--- src/rtl/latch_bank_write_ctrl_pkg.sv ---
// Shared types, default sizing and helper functions for the latch bank write controller.
package latch_ctrl_pkg;

  typedef enum logic [1:0] {
    IDLE,
    SETUP,
    GATE,
    HOLD
  } state_t;

  localparam int DEF_NUM_REQ  = 4;
  localparam int DEF_WIDTH    = 8;
  localparam int DEF_DEPTH    = 4;
  localparam int DEF_ADDR_W   = 2;
  localparam int DEF_GATE_CYC = 1;
  localparam int DEF_HOLD_CYC = 1;

  function automatic int unsigned clog2(input int unsigned v);
    int unsigned r;
    r = 0;
    for (int unsigned p = 1; p < v; p = p << 1) r++;
    return r;
  endfunction

  function automatic int unsigned max2(input int unsigned a, input int unsigned b);
    return (a > b) ? a : b;
  endfunction

endpackage

--- src/rtl/latch_bank_write_ctrl_if.sv ---
// Requester/latch-bank bus for the write controller; slave is the controller side.
interface latch_bank_write_ctrl_if
  import latch_ctrl_pkg::*;
#(
  parameter int NUM_REQ = DEF_NUM_REQ,
  parameter int WIDTH   = DEF_WIDTH,
  parameter int DEPTH   = DEF_DEPTH,
  parameter int ADDR_W  = DEF_ADDR_W
);

  logic [NUM_REQ-1:0]        req;
  logic [NUM_REQ*ADDR_W-1:0] req_addr;
  logic [NUM_REQ*WIDTH-1:0]  req_data;
  logic [NUM_REQ-1:0]        gnt;
  logic [NUM_REQ-1:0]        ack;
  logic                      err;
  logic [DEPTH-1:0]          latch_en;
  logic [WIDTH-1:0]          latch_d;
  logic                      busy;

  modport master (
    output req, req_addr, req_data,
    input  gnt, ack, err, latch_en, latch_d, busy
  );

  modport slave (
    input  req, req_addr, req_data,
    output gnt, ack, err, latch_en, latch_d, busy
  );

endinterface

--- src/rtl/latch_bank_write_ctrl_rr_arbiter.sv ---
// Combinational round-robin pick: first requester at or after ptr, modulo NUM_REQ.
module rr_arbiter
  import latch_ctrl_pkg::*;
#(
  parameter int NUM_REQ = DEF_NUM_REQ,
  localparam int PTR_W  = clog2(NUM_REQ)
) (
  input  logic [NUM_REQ-1:0] req,
  input  logic [PTR_W-1:0]   ptr,
  input  logic               en,
  output logic [NUM_REQ-1:0] grant,
  output logic [PTR_W-1:0]   winner
);

  localparam int unsigned N = NUM_REQ;

  logic             found;
  logic [PTR_W-1:0] idx;

  always_comb begin
    grant  = '0;
    winner = '0;
    found  = 1'b0;
    idx    = '0;
    for (int unsigned k = 0; k < N; k++) begin
      idx = PTR_W'((32'(ptr) + k) % N);
      if (en && !found && req[idx]) begin
        found      = 1'b1;
        grant[idx] = 1'b1;
        winner     = idx;
      end
    end
  end

endmodule

--- src/rtl/latch_bank_write_ctrl.sv ---
// Arbitrates requesters onto a latch bank and sequences each write as setup, gate pulse, hold.
module latch_bank_write_ctrl
  import latch_ctrl_pkg::*;
#(
  parameter int NUM_REQ  = DEF_NUM_REQ,
  parameter int WIDTH    = DEF_WIDTH,
  parameter int DEPTH    = DEF_DEPTH,
  parameter int ADDR_W   = DEF_ADDR_W,
  parameter int GATE_CYC = DEF_GATE_CYC,
  parameter int HOLD_CYC = DEF_HOLD_CYC
) (
  input logic                   clock,
  input logic                   reset,
  latch_bank_write_ctrl_if.slave bus
);

  localparam int unsigned N     = NUM_REQ;
  localparam int unsigned PTR_W = clog2(NUM_REQ);
  localparam int unsigned CNT_W = clog2(max2(GATE_CYC, HOLD_CYC) + 1);

  state_t               state;
  logic [CNT_W-1:0]     cnt;
  logic [PTR_W-1:0]     ptr;
  logic [ADDR_W-1:0]    addr_q;
  logic                 bad_q;
  logic [NUM_REQ-1:0]   gnt_q;
  logic [NUM_REQ-1:0]   ack_q;
  logic                 err_q;
  logic [DEPTH-1:0]     en_q;
  logic [WIDTH-1:0]     d_q;
  logic                 busy_q;

  logic [NUM_REQ-1:0]   arb_grant;
  logic [PTR_W-1:0]     arb_winner;
  logic [ADDR_W-1:0]    sel_addr;
  logic [WIDTH-1:0]     sel_data;
  logic                 sel_bad;
  logic [PTR_W-1:0]     next_ptr;
  logic [DEPTH-1:0]     dec;

  rr_arbiter #(
    .NUM_REQ(NUM_REQ)
  ) u_arb (
    .req    (bus.req),
    .ptr    (ptr),
    .en     (state == IDLE),
    .grant  (arb_grant),
    .winner (arb_winner)
  );

  always_comb begin
    sel_addr = bus.req_addr[arb_winner*ADDR_W +: ADDR_W];
    sel_data = bus.req_data[arb_winner*WIDTH +: WIDTH];
    sel_bad  = (32'(sel_addr) >= 32'(DEPTH));
    next_ptr = PTR_W'((32'(arb_winner) + 1) % N);
  end

  // An out-of-range address matches no bit, so the gate stays low on its own.
  always_comb begin
    dec = '0;
    for (int unsigned i = 0; i < 32'(DEPTH); i++) dec[i] = (32'(addr_q) == i);
  end

  // latch_d only loads on the grant edge, while latch_en is guaranteed low.
  always_ff @(posedge clock) begin
    if (reset) begin
      state  <= IDLE;
      cnt    <= '0;
      ptr    <= '0;
      addr_q <= '0;
      bad_q  <= 1'b0;
      gnt_q  <= '0;
      ack_q  <= '0;
      err_q  <= 1'b0;
      en_q   <= '0;
      d_q    <= '0;
      busy_q <= 1'b0;
    end else begin
      ack_q <= '0;
      err_q <= 1'b0;
      case (state)
        IDLE: begin
          if (|arb_grant) begin
            state  <= SETUP;
            gnt_q  <= arb_grant;
            ptr    <= next_ptr;
            addr_q <= sel_addr;
            bad_q  <= sel_bad;
            d_q    <= sel_data;
            busy_q <= 1'b1;
          end
        end
        SETUP: begin
          state <= GATE;
          cnt   <= CNT_W'(GATE_CYC - 1);
          en_q  <= dec;
        end
        GATE: begin
          if (cnt == '0) begin
            state <= HOLD;
            en_q  <= '0;
            cnt   <= CNT_W'(HOLD_CYC - 1);
            if (HOLD_CYC == 1) begin
              ack_q <= gnt_q;
              err_q <= bad_q;
            end
          end else begin
            cnt <= cnt - 1'b1;
          end
        end
        HOLD: begin
          if (cnt == '0) begin
            state  <= IDLE;
            gnt_q  <= '0;
            busy_q <= 1'b0;
          end else begin
            cnt <= cnt - 1'b1;
            if (cnt == CNT_W'(1)) begin
              ack_q <= gnt_q;
              err_q <= bad_q;
            end
          end
        end
        default: state <= IDLE;
      endcase
    end
  end

  assign bus.gnt      = gnt_q;
  assign bus.ack      = ack_q;
  assign bus.err      = err_q;
  assign bus.latch_en = en_q;
  assign bus.latch_d  = d_q;
  assign bus.busy     = busy_q;

endmodule
--- src/flat_wrapper.sv ---
// flat-port wrapper written by rule: the top's interface ports become plain ports
module latch_bank_write_ctrl_flat import latch_ctrl_pkg::*;
#(
  parameter int NUM_REQ  = DEF_NUM_REQ,
  parameter int WIDTH    = DEF_WIDTH,
  parameter int DEPTH    = DEF_DEPTH,
  parameter int ADDR_W   = DEF_ADDR_W,
  parameter int GATE_CYC = DEF_GATE_CYC,
  parameter int HOLD_CYC = DEF_HOLD_CYC
)
  (clock, reset, bus_req, bus_req_addr, bus_req_data, bus_gnt, bus_ack, bus_err, bus_latch_en, bus_latch_d, bus_busy);
  latch_bank_write_ctrl_if #(.NUM_REQ(NUM_REQ), .WIDTH(WIDTH), .DEPTH(DEPTH), .ADDR_W(ADDR_W)) bus_i ();
  input logic clock;
  input logic reset;
  input wire logic [$bits(bus_i.req)-1:0] bus_req;
  input wire logic [$bits(bus_i.req_addr)-1:0] bus_req_addr;
  input wire logic [$bits(bus_i.req_data)-1:0] bus_req_data;
  output wire logic [$bits(bus_i.gnt)-1:0] bus_gnt;
  output wire logic [$bits(bus_i.ack)-1:0] bus_ack;
  output wire logic [$bits(bus_i.err)-1:0] bus_err;
  output wire logic [$bits(bus_i.latch_en)-1:0] bus_latch_en;
  output wire logic [$bits(bus_i.latch_d)-1:0] bus_latch_d;
  output wire logic [$bits(bus_i.busy)-1:0] bus_busy;
  assign bus_i.req = bus_req;
  assign bus_i.req_addr = bus_req_addr;
  assign bus_i.req_data = bus_req_data;
  assign bus_gnt = bus_i.gnt;
  assign bus_ack = bus_i.ack;
  assign bus_err = bus_i.err;
  assign bus_latch_en = bus_i.latch_en;
  assign bus_latch_d = bus_i.latch_d;
  assign bus_busy = bus_i.busy;
  latch_bank_write_ctrl #(.NUM_REQ(NUM_REQ), .WIDTH(WIDTH), .DEPTH(DEPTH), .ADDR_W(ADDR_W), .GATE_CYC(GATE_CYC), .HOLD_CYC(HOLD_CYC)) u_core (.clock(clock), .reset(reset), .bus(bus_i));
endmodule
--- config.mk ---
export PLATFORM = asap7
export DESIGN_NAME = latch_bank_write_ctrl_flat
export DESIGN_NICKNAME = d
export VERILOG_FILES = /design/src/rtl/latch_bank_write_ctrl_pkg.sv /design/src/rtl/latch_bank_write_ctrl_if.sv /design/src/rtl/latch_bank_write_ctrl_rr_arbiter.sv /design/src/rtl/latch_bank_write_ctrl.sv /design/src/flat_wrapper.sv
export SDC_FILE = /design/constraint.sdc
export NUM_CORES = 1
export LEC_CHECK = 0
export BUFFER_PORTS_ARGS = -buffer_cell BUFx2_ASAP7_75t_R
export CAP_MARGIN = 10
export CORE_MARGIN = 1
export CORE_UTILIZATION = 55
export CORNER = TC
export DETAILED_ROUTE_END_ITERATION = 12
export PLACE_DENSITY = 0.84
export REMOVE_ABC_BUFFERS = 1
export SLEW_MARGIN = 20
export SYNTH_ARGS = -nofsm -noshare
export SYNTH_HDL_FRONTEND = slang
export SYNTH_HIERARCHICAL = 1
export SYNTH_MINIMUM_KEEP_SIZE = 0
export SYNTH_SLANG_ARGS = --single-unit
--- constraint.sdc ---
# times in ps, capacitances in fF
create_clock -name clock -period 1090 [get_ports clock]
set_input_delay 109 -clock clock [delete_from_list [all_inputs] [get_ports clock]]
set_output_delay 109 -clock clock [all_outputs]
set_load 0.5 [all_outputs]
# --- Word-level counts from Yosys, hierarchy flattened ---
# Index checks and enable logic that the tools add are counted.
word_totals:
  elab_cells: 105
  output_inout_bits: 22
  ff_bits: 28
classes:
  shift: 2
  add_sub_neg: 5
  reduce_logical: 26
  bitwise: 3
  muxes: 43
  n_eq_ne: 9
  magnitude_cmp: 8
op_table:
  columns: ["operator", "count"]
  rows:
  - ["$mux W4", 8]
  - ["$shiftx A32 B6 Y8", 1]
  - ["$pmux W4 S2", 3]
  - ["$mux W1", 14]
  - ["$mux W2", 7]
  - ["$lt A2 B3 Y1 const B", 4]
  - ["$or A4 B4 Y4", 3]
  - ["$logic_and A1 B1 Y1", 11]
  - ["$bmux W1 S2", 4]
  - ["$demux W1 S2", 4]
  - ["$eq A2 B2 Y1 const B", 4]
  - ["$ge A2 B1 Y1 const B", 4]
  - ["$pmux W2 S4", 1]
  - ["$shiftx A8 B4 Y2", 1]
  - ["$reduce_and A2 Y1", 3]
  - ["$reduce_and A3 Y1", 2]
  - ["$reduce_bool A2 Y1", 3]
  - ["$add A2 B1 Y2 const B", 2]
  - ["$add A2 B2 Y2 const B", 2]
  - ["$eq A2 B1 Y1 const B", 2]
  - ["$logic_not A2 Y1", 2]
  - ["$ne A2 B2 Y1 const B", 2]
  - ["$pmux W1 S2", 2]
  - ["$reduce_or A4 Y1", 1]
  - ["other kinds (4)", 6]

# --- Longest topological paths before layout ---
# Gate-level depths: netlist (run 1).
logic_depth:
  depth_word: 19
  mapped_depth: 13
  depth_no_buf: 11

# --- By module ---
# The synthesis (run 1) kept the hierarchy.
by_module_without_submodules:
  columns: ["module", "cells_per_inst", "area_each_um2", "n_inst"]
  rows:
  - ["latch_bank_write_ctrl", 215, 23.926, 1]
  - ["rr_arbiter", 62, 5.949, 1]

# --- Worst setup path after synthesis (run 1) ---
# No wires, ideal clock.
synth_timing:
  path_kind: "input-to-reg"
  from: "in bus_req[2]"
  to: "reg u_core.addr_q[0]"
  path_slack_ps: 671.0
  n_path_buf: 1
  setup_time_ps: 21.5
  t_arrival_ps: 397.5
  stages: 11
  cell_sequence: "OR2x2 -> OA211x2 -> AO21x1 -> OR4x1 -> OA211x2 -> AOI21x1 -> OR4x2 -> NAND2x1 -> BUFx6f -> OR3x1 -> AOI21x1"
synth_between:
  elab_chain_len: 18
  word_cells_on_any_way: 35
synth_rtl:
  columns: ["item", "line_no", "source"]
  rows:
  - ["start, declared", "flat_wrapper.sv:15", "input wire logic [$bits(bus_i.req)-1:0] bus_req;"]
  - ["$bmux W1 S2", "latch_bank_write_ctrl_rr_arbiter.sv:27", "if (en && !found && req[idx]) begin"]
  - ["$mux W1 (not written as such)", "latch_bank_write_ctrl_rr_arbiter.sv:27", null]
  - ["$logic_and A1 B1 Y1", "latch_bank_write_ctrl_rr_arbiter.sv:27", null]
  - ["$mux W1", "latch_bank_write_ctrl_rr_arbiter.sv:27", null]
  - ["$logic_not A1 Y1", "latch_bank_write_ctrl_rr_arbiter.sv:27", null]
  - ["$logic_and A1 B1 Y1 (2 in a row)", "latch_bank_write_ctrl_rr_arbiter.sv:27", null]
  - ["$mux W1", "latch_bank_write_ctrl_rr_arbiter.sv:27", null]
  - ["$logic_not A1 Y1", "latch_bank_write_ctrl_rr_arbiter.sv:27", null]
  - ["$logic_and A1 B1 Y1 (2 in a row)", "latch_bank_write_ctrl_rr_arbiter.sv:27", null]
  - ["$mux W1", "latch_bank_write_ctrl_rr_arbiter.sv:27", null]
  - ["$logic_not A1 Y1", "latch_bank_write_ctrl_rr_arbiter.sv:27", null]
  - ["$logic_and A1 B1 Y1 (2 in a row)", "latch_bank_write_ctrl_rr_arbiter.sv:27", null]
  - ["$mux W4 (*)", "latch_bank_write_ctrl_rr_arbiter.sv:27", null]
  - ["net u_core.arb_grant[3]", "latch_bank_write_ctrl.sv:33", "logic [NUM_REQ-1:0] arb_grant;"]
  - ["$reduce_or A4 Y1 (*)", "latch_bank_write_ctrl.sv:83", "if (|arb_grant) begin"]
  - ["$reduce_and A2 Y1 (no line) (*)", null, null]
  - ["end signal, assigned", "latch_bank_write_ctrl.sv:87", "addr_q <= sel_addr;"]
  - ["end, declared", "latch_bank_write_ctrl.sv:24", "logic [ADDR_W-1:0] addr_q;"]
# Mark *: on every way through the listed nets, which the timed path passes. The rest lies on a longest branch. The select of a mux whose other input is x is not followed.
# A chain may end at the register's enable or synchronous reset.

# --- Final worst setup path (run 1) ---
layout_timing:
  from: "reg u_core.ptr[1]"
  to: "reg u_core.d_q[6] (netlist: u_core/bus.latch_d[6])"
layout_between:
  elab_chain_len: 18
  word_cells_on_any_way: 58
layout_rtl:
  columns: ["item", "line_no", "source"]
  rows:
  - ["start, declared", "latch_bank_write_ctrl.sv:23", "logic [PTR_W-1:0] ptr;"]
  - ["start signal, assigned", "latch_bank_write_ctrl.sv:86", "ptr <= next_ptr;"]
  - ["parallel branches: the longest is 15 deep, another holds $lt A2 B3 Y1", null, null]
  - ["$mux W4 (*)", "latch_bank_write_ctrl_rr_arbiter.sv:27", null]
  - ["net u_core.arb_grant[3]", "latch_bank_write_ctrl.sv:33", null]
  - ["$reduce_or A4 Y1 (*)", "latch_bank_write_ctrl.sv:83", null]
  - ["$reduce_and A2 Y1 (no line) (*)", null, null]
  - ["end signal, assigned", "latch_bank_write_ctrl.sv:89", "d_q <= sel_data;"]
  - ["end, declared", "latch_bank_write_ctrl.sv:30", "logic [WIDTH-1:0] d_q;"]
# Mark *: on every way through the listed nets, which the timed path passes. The select of a mux whose other input is x is not followed.

==> results of run 1 <==
## synthesized netlist by cell type
cell type	number
DFFHQNx1	27
AND5x1	1
INVx2	2
OR2x2	2
OA211x2	30
OR4x2	1
OAI21x1	4
XOR2x2	2
AND2x4	1
OR4x1	3
INVx1	54
NOR2x1	6
BUFx6f	3
BUFx2	12
AO21x2	1
OAI22x1	4
AND2x2	11
AND4x1	7
TIELOx1	1
AOI22x1	1
AND3x1	3
AOI21x1	14
OA21x2	11
AO21x1	22
NAND2x1	29
AO32x1	1
AO22x1	1
OA22x2	3
XNOR2x2	1
BUFx3	5
OR3x1	14
## routing by layer
metal | share of wire [%] | up-vias | GRT usage, %
M7 | 0 | - | 0
M6 | 0 | 0 | 0
M5 | 2.6 | 0 | 1.28
M4 | 14 | 22 | 5.53
M3 | 47 | 150 | 15.7
M2 | 36 | 1251 | 15.8
M1 | - | 1029 | -
## power groups by stage
stage / Clock [W] / Combinational [W] / Sequential, W
floorplan: 0 / 0.000129 / 0.0000555
global placement: 0 / 0.000147 / 0.0000566
detailed placement: 0 / 0.000149 / 0.0000568
CTS: 0.0000154 / 0.000149 / 0.0000552
global route: 0.0000159 / 0.000157 / 0.0000559
finish: 0.0000152 / 0.000149 / 0.0000552
## worst paths after layout
| kind | from | endpoint | slack, ps | depth (start not counted) |
|---|---|---|---|---|
| max | u_core/ptr[1]$_SDFFE_PP0P_ | u_core/bus.latch_d[6]$_SDFFE_PP0P_ | 568 | 11 |
| min | u_core/bus.gnt[1]$_SDFFE_PP0P_ | u_core/bus.ack[1]$_SDFF_PP0_ | 64 | 1 |
| max reg2reg | u_core/ptr[1]$_SDFFE_PP0P_ | u_core/bus.latch_d[6]$_SDFFE_PP0P_ | 568 | 11 |
| min reg2reg | u_core/bus.gnt[1]$_SDFFE_PP0P_ | u_core/bus.ack[1]$_SDFF_PP0_ | 64 | 1 |
## logic make-up (layout without fill, tap and decap cells)
kind of cell / count (synthesis) / count (layout) / synth area share (%)
simple gates: 78 / 78 / 23.7
other cells: 1 / 1 / 0.146
flops: 27 / 27 / 26.4
xor+xnor: 3 / 3 / 1.61
buf+inv: 76 / 127 / 14.2
compound gates: 92 / 92 / 34.0
## cell type report
type	count	share of cell area [%]
clock buffers	4	1.21
flip-flops and latches	27	22.5
multi-input cells	173	50.6
repair buffers	67	14.0
well taps	54	4.50
inverters	56	7.08
tie cells	1	0.125
## per-stage QoR
stage	util (%)	setup slack, ps	hold WS [ps]
6_report	65.4	568	63.7
5_1_grt	65.4	551	66.6
4_1_cts	65.4	573	64.2
3_5_place_dp	64.6	573	65.0
3_3_place_gp	64.6	580	64.3
2_1_floorplan	-	561	61.5
## registers in the layout, indices dropped and copies added, names as in the netlist
register	cells
u_core/state	2
u_core/bus.latch_d	8
u_core/ptr	2
u_core/bus.ack	4
u_core/bus.busy	1
u_core/bus.gnt	4
u_core/bus.latch_en	4
u_core/addr_q	2
==> impl_metrics.json, run 1 <==
{
  "outcome": "completed",
  "areaGrowthSynthToFinish_pct": 17.2,
  "slew_headroom_pct": 51.8,
  "crit_slowest_cell": "OA211x2",
  "power_frac_comb_pct": 67.9,
  "path_buf_inv": 2,
  "place_inst": 378,
  "postCtsSetupBuffers": 0,
  "drive_gt1_share_pct": 41.5,
  "final_cell_area_um2": 35.0,
  "track_usage_pct": 7.88,
  "p_seq_share_pct": 25.1,
  "diodes": 0,
  "cts_sinks": 27,
  "cts_tree": "built",
  "cts_resized": 0,
  "m2Wirelength_um": 199,
  "postCtsHoldBufs": 0,
  "grt_pass1_wl_um": 934,
  "ir_drop_mv": 1.37,
  "dr.pass1.iters": 3,
  "drt-total-wl_um": 549,
  "synth_area_per_cell_um2": 0.108,
  "wl_m3_um": 257,
  "p_leak_nw": 29.5,
  "seq_area_frac_synth_pct": 26.4,
  "vias": 2452,
  "detail_route.wl_per_cell_um": 1.44,
  "globalplace.congestion": 0.523,
  "switching_power_w": 0.0000950,
  "maxSlewViolCount": 0,
  "cts_buffers": 3,
  "rsz0062_at_grt": "no",
  "synth.area.top_cells": "DFFHQNx1, OA211x2, NAND2x1, INVx1, AO21x1",
  "tightest_slew_ps": 154,
  "ys_ff_latch": 27,
  "setup_violations": 0,
  "ys_types": 31,
  "fin_cells": 382,
  "cpLargestDelayFamily": "simple AND/OR/NAND/NOR gates",
  "worst_clock_skew_ps": 6.38,
  "swShare_pct": 43.3,
  "vias_per_cell": 6.42,
  "grt_pass1_vias": 2267,
  "clk_pin_slew_ps": 46,
  "fin_setup_tns_ps": 0,
  "power_w": 0.000220,
  "max_clock_freq_ghz": 1.91,
  "drv_cap": 0,
  "cp_max_fo": 16,
  "yosysTopAreaCellShare_pct": 26.4,
  "drt-initial-drc-count": 39,
  "start_util_pct": 55.8,
  "clk_latency_ps": 52,
  "ios": 68,
  "clockRootBuffer": "BUFx2",
  "clockBufferDepth": 2,
  "dieHeight_um": 9.37,
  "required_ps": 1129,
  "internal-power_w": 0.000125,
  "fin_crit_ps": 522,
  "multi_input_area_um2": 17.7,
  "crit_path_end_kind": "flop",
  "fillers": 303,
  "nNetsFinal": 375,
  "post-route-period-util_pct": 47.9,
  "htreeDepth": 1,
  "min-delay-path-class": "reg2reg",
  "grt.overflow.total": 0,
  "die_w_um": 9.37,
  "coreArea_um2": 53.5,
  "layout_commonest_cell": "BUFx2",
  "io_buffers": 66,
  "finalHoldViolCount": 0,
  "die_area_um2": 87.8,
  "dpl.hpwl_um": 439,
  "ant_nets": 0,
  "synth_cells": 277,
  "route.detailed.drc": 0,
  "clkPwrFrac_pct": 6.9,
  "rows": 27,
  "slowest_delay_ps": 61,
  "regArea_um2": 7.87,
  "yosysTopAreaCell": "DFFHQNx1",
  "route.m4.wl_um": 78,
  "final_cell_mix": "BUFx2, INVx1, OA211x2",
  "critPathLaunchType": "flop",
  "grt_max_degree": 40,
  "p_per_area_nw_per_um2": 6270,
  "cp.arrival_ps": 561,
  "synth_area_um2": 29.9,
  "place_area_um2": 34.6,
  "ys_warn_count": 34,
  "path_cells": "INVx1 > INVx1 > OA211x2 > AO21x1 > OR4x1 > OA211x2 > AOI21x1 > OR4x2 > NAND2x1 > OR3x1 > AOI21x1",
  "crit_type": "reg2reg"
}
(Power assumes the default switching activity.)
==> run 2: changes to the inputs <==
- CORE_UTILIZATION: 55 -> 48
- PLACE_DENSITY: 0.84 -> 0.78
- clock period: 1090 -> 480 ps (I/O delays scaled with it)
==> run 2 against run 1 <==
  * Sequential share of layout area down 0.32 points
  * First-iteration DRC count up 31%
  * Setup slack worse by 530 ps
  * Critical endpoint is now u_core/addr_q[0]$_SDFFE_PP0P_
  * Largest cell class unchanged
  * Highest routed layer unchanged
==> impl_metrics.json, run 2 (synthesis gave the netlist of run 1 again) <==
{
  "power_w": 0.000505,
  "cts_sinks": 27,
  "cp_max_fo": 12,
  "cp.arrival_ps": 476,
  "final_cell_mix": "BUFx2, INVx1, OA211x2",
  "cts_resized": 0,
  "route.m4.wl_um": 76,
  "internal-power_w": 0.000286,
  "critPathLaunchType": "flop",
  "detail_route.wl_per_cell_um": 1.47,
  "m2Wirelength_um": 212,
  "dr.pass1.iters": 3,
  "cpLargestDelayFamily": "simple AND/OR/NAND/NOR gates",
  "clockRootBuffer": "BUFx2",
  "path_cells": "INVx1 > INVx2 > OA211x2 > AO21x1 > OR4x1 > OA211x2 > AOI21x1 > OR4x2 > NAND2x1 > OR3x1 > AOI21x1",
  "final_cell_area_um2": 35.5,
  "place_area_um2": 35.2,
  "globalplace.congestion": 0.511,
  "slowest_delay_ps": 56,
  "drt-total-wl_um": 574,
  "setup_violations": 0,
  "largest_reg_flops": 8,
  "drv_cap": 0,
  "wl_m3_um": 260,
  "swShare_pct": 43.4,
  "rows": 28,
  "die_area_um2": 97.8,
  "io_buffers": 66,
  "drive_gt1_share_pct": 42.5,
  "p_leak_nw": 30.2,
  "layout_commonest_cell": "BUFx2",
  "clkPwrFrac_pct": 5.4,
  "max_clock_freq_ghz": 2.27,
  "fin_cells": 390,
  "ir_drop_mv": 5.29,
  "die_w_um": 9.89,
  "switching_power_w": 0.000219,
  "place_inst": 386,
  "tightest_slew_ps": 94.6,
  "topRoutingLayerUsed": "M5",
  "start_util_pct": 50.5,
  "grt_pass1_wl_um": 953,
  "vias": 2488,
  "fin_setup_tns_ps": 0,
  "track_usage_pct": 7.19,
  "dpl.hpwl_um": 456,
  "finalHoldViolCount": 0,
  "drt-initial-drc-count": 51,
  "worst_clock_skew_ps": 4.70,
  "areaGrowthSynthToFinish_pct": 18.9,
  "post-route-period-util_pct": 91.8,
  "grt.overflow.total": 0,
  "crit_path_end_kind": "flop",
  "clk_latency_ps": 50,
  "fillers": 355,
  "coreArea_um2": 59.2,
  "outcome": "completed",
  "clk_pin_slew_ps": 43,
  "final_core_util_pct": 60.0,
  "postCtsSetupBuffers": 0,
  "route.detailed.drc": 0,
  "diodes": 0,
  "nNetsFinal": 381,
  "cts_buffers": 3,
  "maxSlewViolCount": 0,
  "crit_slowest_cell": "DFFHQNx1",
  "vias_per_cell": 6.38,
  "htreeDepth": 1,
  "crit_type": "reg2reg",
  "p_seq_share_pct": 23.0,
  "required_ps": 515,
  "rsz0062_at_grt": "no",
  "path_buf_inv": 2,
  "slew_headroom_pct": 70.5,
  "p_per_area_nw_per_um2": 14200,
  "ios": 68,
  "grt_max_degree": 40,
  "min-delay-path-class": "in2reg",
  "grt_pass1_vias": 2304,
  "fin_crit_ps": 441,
  "power_frac_comb_pct": 71.6,
  "clockBufferDepth": 2,
  "postCtsHoldBufs": 0,
  "cts_tree": "built",
  "dieHeight_um": 9.89,
  "ant_nets": 0
}
==> run 2: cell count changes in the layout (fill, tap and decap cells not counted), sizes merged <==
| cell | before | now |
|---|---|---|
| BUF | 71 | 77 |
==> run 2: per-stage QoR <==
stage	hold slack, ps	setup slack (ps)
floorplan	42.7	-48.7
global placement	64.1	50.8
detailed placement	64.8	48.8
CTS	28.0	40.7
global route	28.1	21.6
finish	28.2	39.3
==> run 2: power by group through the flow <==
stage,combinational [W],clock [W],sequential [W]
2_1_floorplan,0.000292,0,0.000126
6_report,0.000362,0.0000274,0.000116
5_1_grt,0.000379,0.0000295,0.000117
4_1_cts,0.000362,0.0000280,0.000116
3_5_place_dp,0.000362,0,0.000120
3_3_place_gp,0.000359,0,0.000119
==> run 2: routing by layer <==
metal	up-vias	global-route usage, %
M1	1041	-
M2	1289	14.6
M3	137	13.9
M4	21	4.84
M5	0	1.81
M6	0	0
M7	-	0
==> run 2: area by class of cell <==
| cell class | instances | area [um2] | share of cell area [%] |
|---|---|---|---|
| Timing Repair Buffer | 73 | 5.48 | 15.4 |
| Multi-Input combinational cell | 173 | 17.7 | 49.9 |
| Sequential cell | 27 | 7.87 | 22.2 |
| Tie cell | 1 | 0.0437 | 0.123 |
| Clock buffer | 4 | 0.292 | 0.821 |
| Tap cell | 56 | 1.63 | 4.60 |
| Inverter | 56 | 2.48 | 6.98 |
==> run 2: path summary, 6_finish.rpt <==
kind / cells after the start / startpoint / end / slack (ps)
max reg2reg: 11 / u_core/ptr[0]$_SDFFE_PP0P_ / u_core/addr_q[0]$_SDFFE_PP0P_ / 39
max: 11 / u_core/ptr[0]$_SDFFE_PP0P_ / u_core/addr_q[0]$_SDFFE_PP0P_ / 39
min reg2reg: 1 / u_core/bus.gnt[1]$_SDFFE_PP0P_ / u_core/bus.ack[1]$_SDFF_PP0_ / 63
min: 2 / reset / u_core/addr_q[1]$_SDFFE_PP0P_ / 28
==> run 2: worst register-to-register path: cells and delay by family, from the launching register on <==
kind	cells	stage delay, ps
AOI/OAI and AO/OA	5	142
DFF	1	56
and+or+nand+nor	4	150
buffers and inverters	2	77
==> run 3: changes to the inputs <==
- CORE_UTILIZATION: 48 -> 53
- PLACE_DENSITY: 0.78 -> 0.82
- SLEW_MARGIN: 20 -> not set
- SYNTH_HIERARCHICAL: 1 -> not set
- SYNTH_MINIMUM_KEEP_SIZE: 0 -> not set
- clock period: 480 -> 420 ps (I/O delays scaled with it)
==> run 3 against run 2 <==
  * Clock power grew 15%
  * Flip-flop and latch count did not move
  * Core utilization rose by 6.6 points
  * Worst hold slack got worse by 18 ps
  * Count of clock-buffer cells in the layout is the same
  * Non-clock buffer count increased by 1
  * Register-to-register slack worse by 20 ps
  * First-iteration DRC count is 82% higher
  * Critical path type unchanged
  * Largest power group unchanged
==> impl_metrics.json, run 3 <==
{
  "yosysTopAreaCell": "DFFHQNx1",
  "io_buffers": 66,
  "clockRootBuffer": "BUFx2",
  "finalHoldViolCount": 0,
  "tightest_slew_ps": 116,
  "p_per_area_nw_per_um2": 15400,
  "place_inst": 350,
  "drv_cap": 0,
  "synth_cells": 245,
  "cpLargestDelayFamily": "compound AO/OA/AOI/OAI gates",
  "diodes": 0,
  "post-route-period-util_pct": 95.4,
  "outcome": "completed",
  "fin_crit_ps": 401,
  "dr.pass1.iters": 4,
  "drt-total-wl_um": 600,
  "cts_sinks": 27,
  "synth_area_um2": 28.3,
  "grt_pass1_vias": 2145,
  "drive_gt1_share_pct": 52.6,
  "dieHeight_um": 9.31,
  "setup_violations": 0,
  "ios": 68,
  "clk_latency_ps": 51,
  "ir_drop_mv": 4.04,
  "worst_clock_skew_ps": 5.51,
  "crit_type": "reg2reg",
  "route.detailed.drc": 0,
  "yosysMostFrequentCell": "OA21x2",
  "synth_area_per_cell_um2": 0.116,
  "yosysTopAreaCellShare_pct": 27.8,
  "nNetsFinal": 349,
  "path_cells": "NAND2x1 > OA21x2 > AOI22x1 > OR4x1 > NAND2x1 > AO221x1 > OA211x2 > OA21x2",
  "areaGrowthSynthToFinish_pct": 19.5,
  "grt_pass1_wl_um": 940,
  "m3_usage_pct": 15.0,
  "required_ps": 460,
  "cp.arrival_ps": 441,
  "die_w_um": 9.31,
  "vias_per_cell": 6.87,
  "die_area_um2": 86.7,
  "max_clock_freq_ghz": 2.50,
  "slew_headroom_pct": 63.9,
  "use_m4_pct": 2.02,
  "clk_pin_slew_ps": 44,
  "multi_input_area_um2": 17.2,
  "clockBufferDepth": 2,
  "cp_max_fo": 13,
  "slowest_delay_ps": 93,
  "grt_max_degree": 22,
  "use_m2_pct": 18.2,
  "cts_buffers": 3,
  "coreArea_um2": 50.8,
  "cts_tree": "built",
  "grt.overflow.total": 0,
  "path_buf_inv": 0,
  "synthArstFlopShare_pct": 0,
  "detail_route.wl_per_cell_um": 1.69,
  "regArea_um2": 7.89,
  "ys.flop_type": "DFFHQNx1",
  "htreeDepth": 1,
  "crit_path_end_kind": "flop",
  "rows": 26,
  "seq_area_frac_synth_pct": 27.8,
  "holdWs_ps": 10.0,
  "dpl.hpwl_um": 463,
  "postCtsHoldBufs": 0,
  "min-delay-path-class": "in2reg",
  "ys_types": 28,
  "start_util_pct": 55.8,
  "final_core_util_pct": 66.6,
  "rsz0062_at_grt": "no",
  "fin_cells": 354,
  "ys_warn_count": 1,
  "drt-initial-drc-count": 93,
  "busiest_layer": "M2",
  "maxSlewViolCount": 0,
  "crit_slowest_cell": "DFFHQNx2",
  "synth.area.top_cells": "DFFHQNx1, OA21x2, OA211x2, OR3x1, AO221x1",
  "globalplace.congestion": 0.549,
  "critPathLaunchType": "flop",
  "track_usage_pct": 8.19,
  "p_leak_nw": 29.2,
  "vias": 2433,
  "final_cell_mix": "BUFx2, OA21x2, INVx1",
  "fillers": 317,
  "ys_ff_latch": 27,
  "layout_commonest_cell": "BUFx2",
  "ys_top_cells_by_count": "OA21x2, INVx1, DFFHQNx1, OR3x1, OA211x2",
  "ant_nets": 0,
  "largest_reg_flops": 8
}
## run 3: cell count changes in the layout (fill, tap and decap cells not counted), sizes merged, moves of 5 or more
cell	before	now
AND3	3	13
AO21	23	4
AO221	0	10
AOI21	14	5
INV	56	31
NAND2	29	10
NOR2	6	11
OA21	11	45
OA211	30	17
OR3	14	21
## run 3: metal layers
metal,wire length (um),vias up
M1,-,979
M3,266,139
M2,221,1272
M6,0,0
M4,56,43
M7,0,-
M5,56,0
## run 3: path summary, 6_finish.rpt
check,cells past startpoint,startpoint,to,slack [ps]
worst max-delay path,8,u_core.ptr[0]$_SDFFE_PP0P_,u_core.bus.latch_d[6]$_SDFFE_PP0P_,19
worst min-delay path,2,reset,u_core.bus.gnt[3]$_SDFFE_PP0P_,10
worst max register to register,8,u_core.ptr[0]$_SDFFE_PP0P_,u_core.bus.latch_d[6]$_SDFFE_PP0P_,19
worst min register to register,1,u_core.bus.gnt[2]$_SDFFE_PP0P_,u_core.bus.ack[2]$_SDFF_PP0_,52
## run 3: metrics by stage
stage	setup WS, ps	area [um2]	TNS, ps	power (W)
2_1_floorplan	-66.0	26.4	-725	0.000422
3_3_place_gp	-5.87	33.4	-41.2	0.000485
3_5_place_dp	-15.7	33.4	-168	0.000488
4_1_cts	13.9	33.8	0	0.000519
5_1_grt	9.52	33.9	0	0.000540
6_report	19.3	33.9	0	0.000522
## run 3: timing repair
item | in CTS | in global routing
resized for setup | 2 | 1
setup buffers | 0 | 0
endpoints found under the setup margin | 13 | 12
cloned | 0 | 0
## run 3: kinds of logic (layout without fill, tap and decap cells)
group           after synthesis  in the layout  synth area share [%]
xor+xnor                      2              2                  1.13
simple gates                 76             76                  24.2
other cells                   1              1                 0.154
compound gates               87             87                  35.0
buf+inv                      52            109                  11.7
flops                        27             27                  27.8
## run 3: area by class of cell
cell class | instances | share of cell area [%]
Multi-Input combinational cell | 165 | 50.8
Sequential cell | 27 | 23.3
Timing Repair Buffer | 74 | 16.3
Tap cell | 52 | 4.48
Inverter | 31 | 4.13
Clock buffer | 4 | 0.861
Tie cell | 1 | 0.129
## run 3: power by group
| group | switching [W] | leakage (nW) | internal, W | total, W |
|---|---|---|---|---|
| sequential | 0.0000130 | 6.09 | 0.000115 | 0.000128 |
| combinational | 0.000175 | 22.8 | 0.000187 | 0.000362 |
| clock | 0.0000218 | 0.273 | 0.00000978 | 0.0000316 |
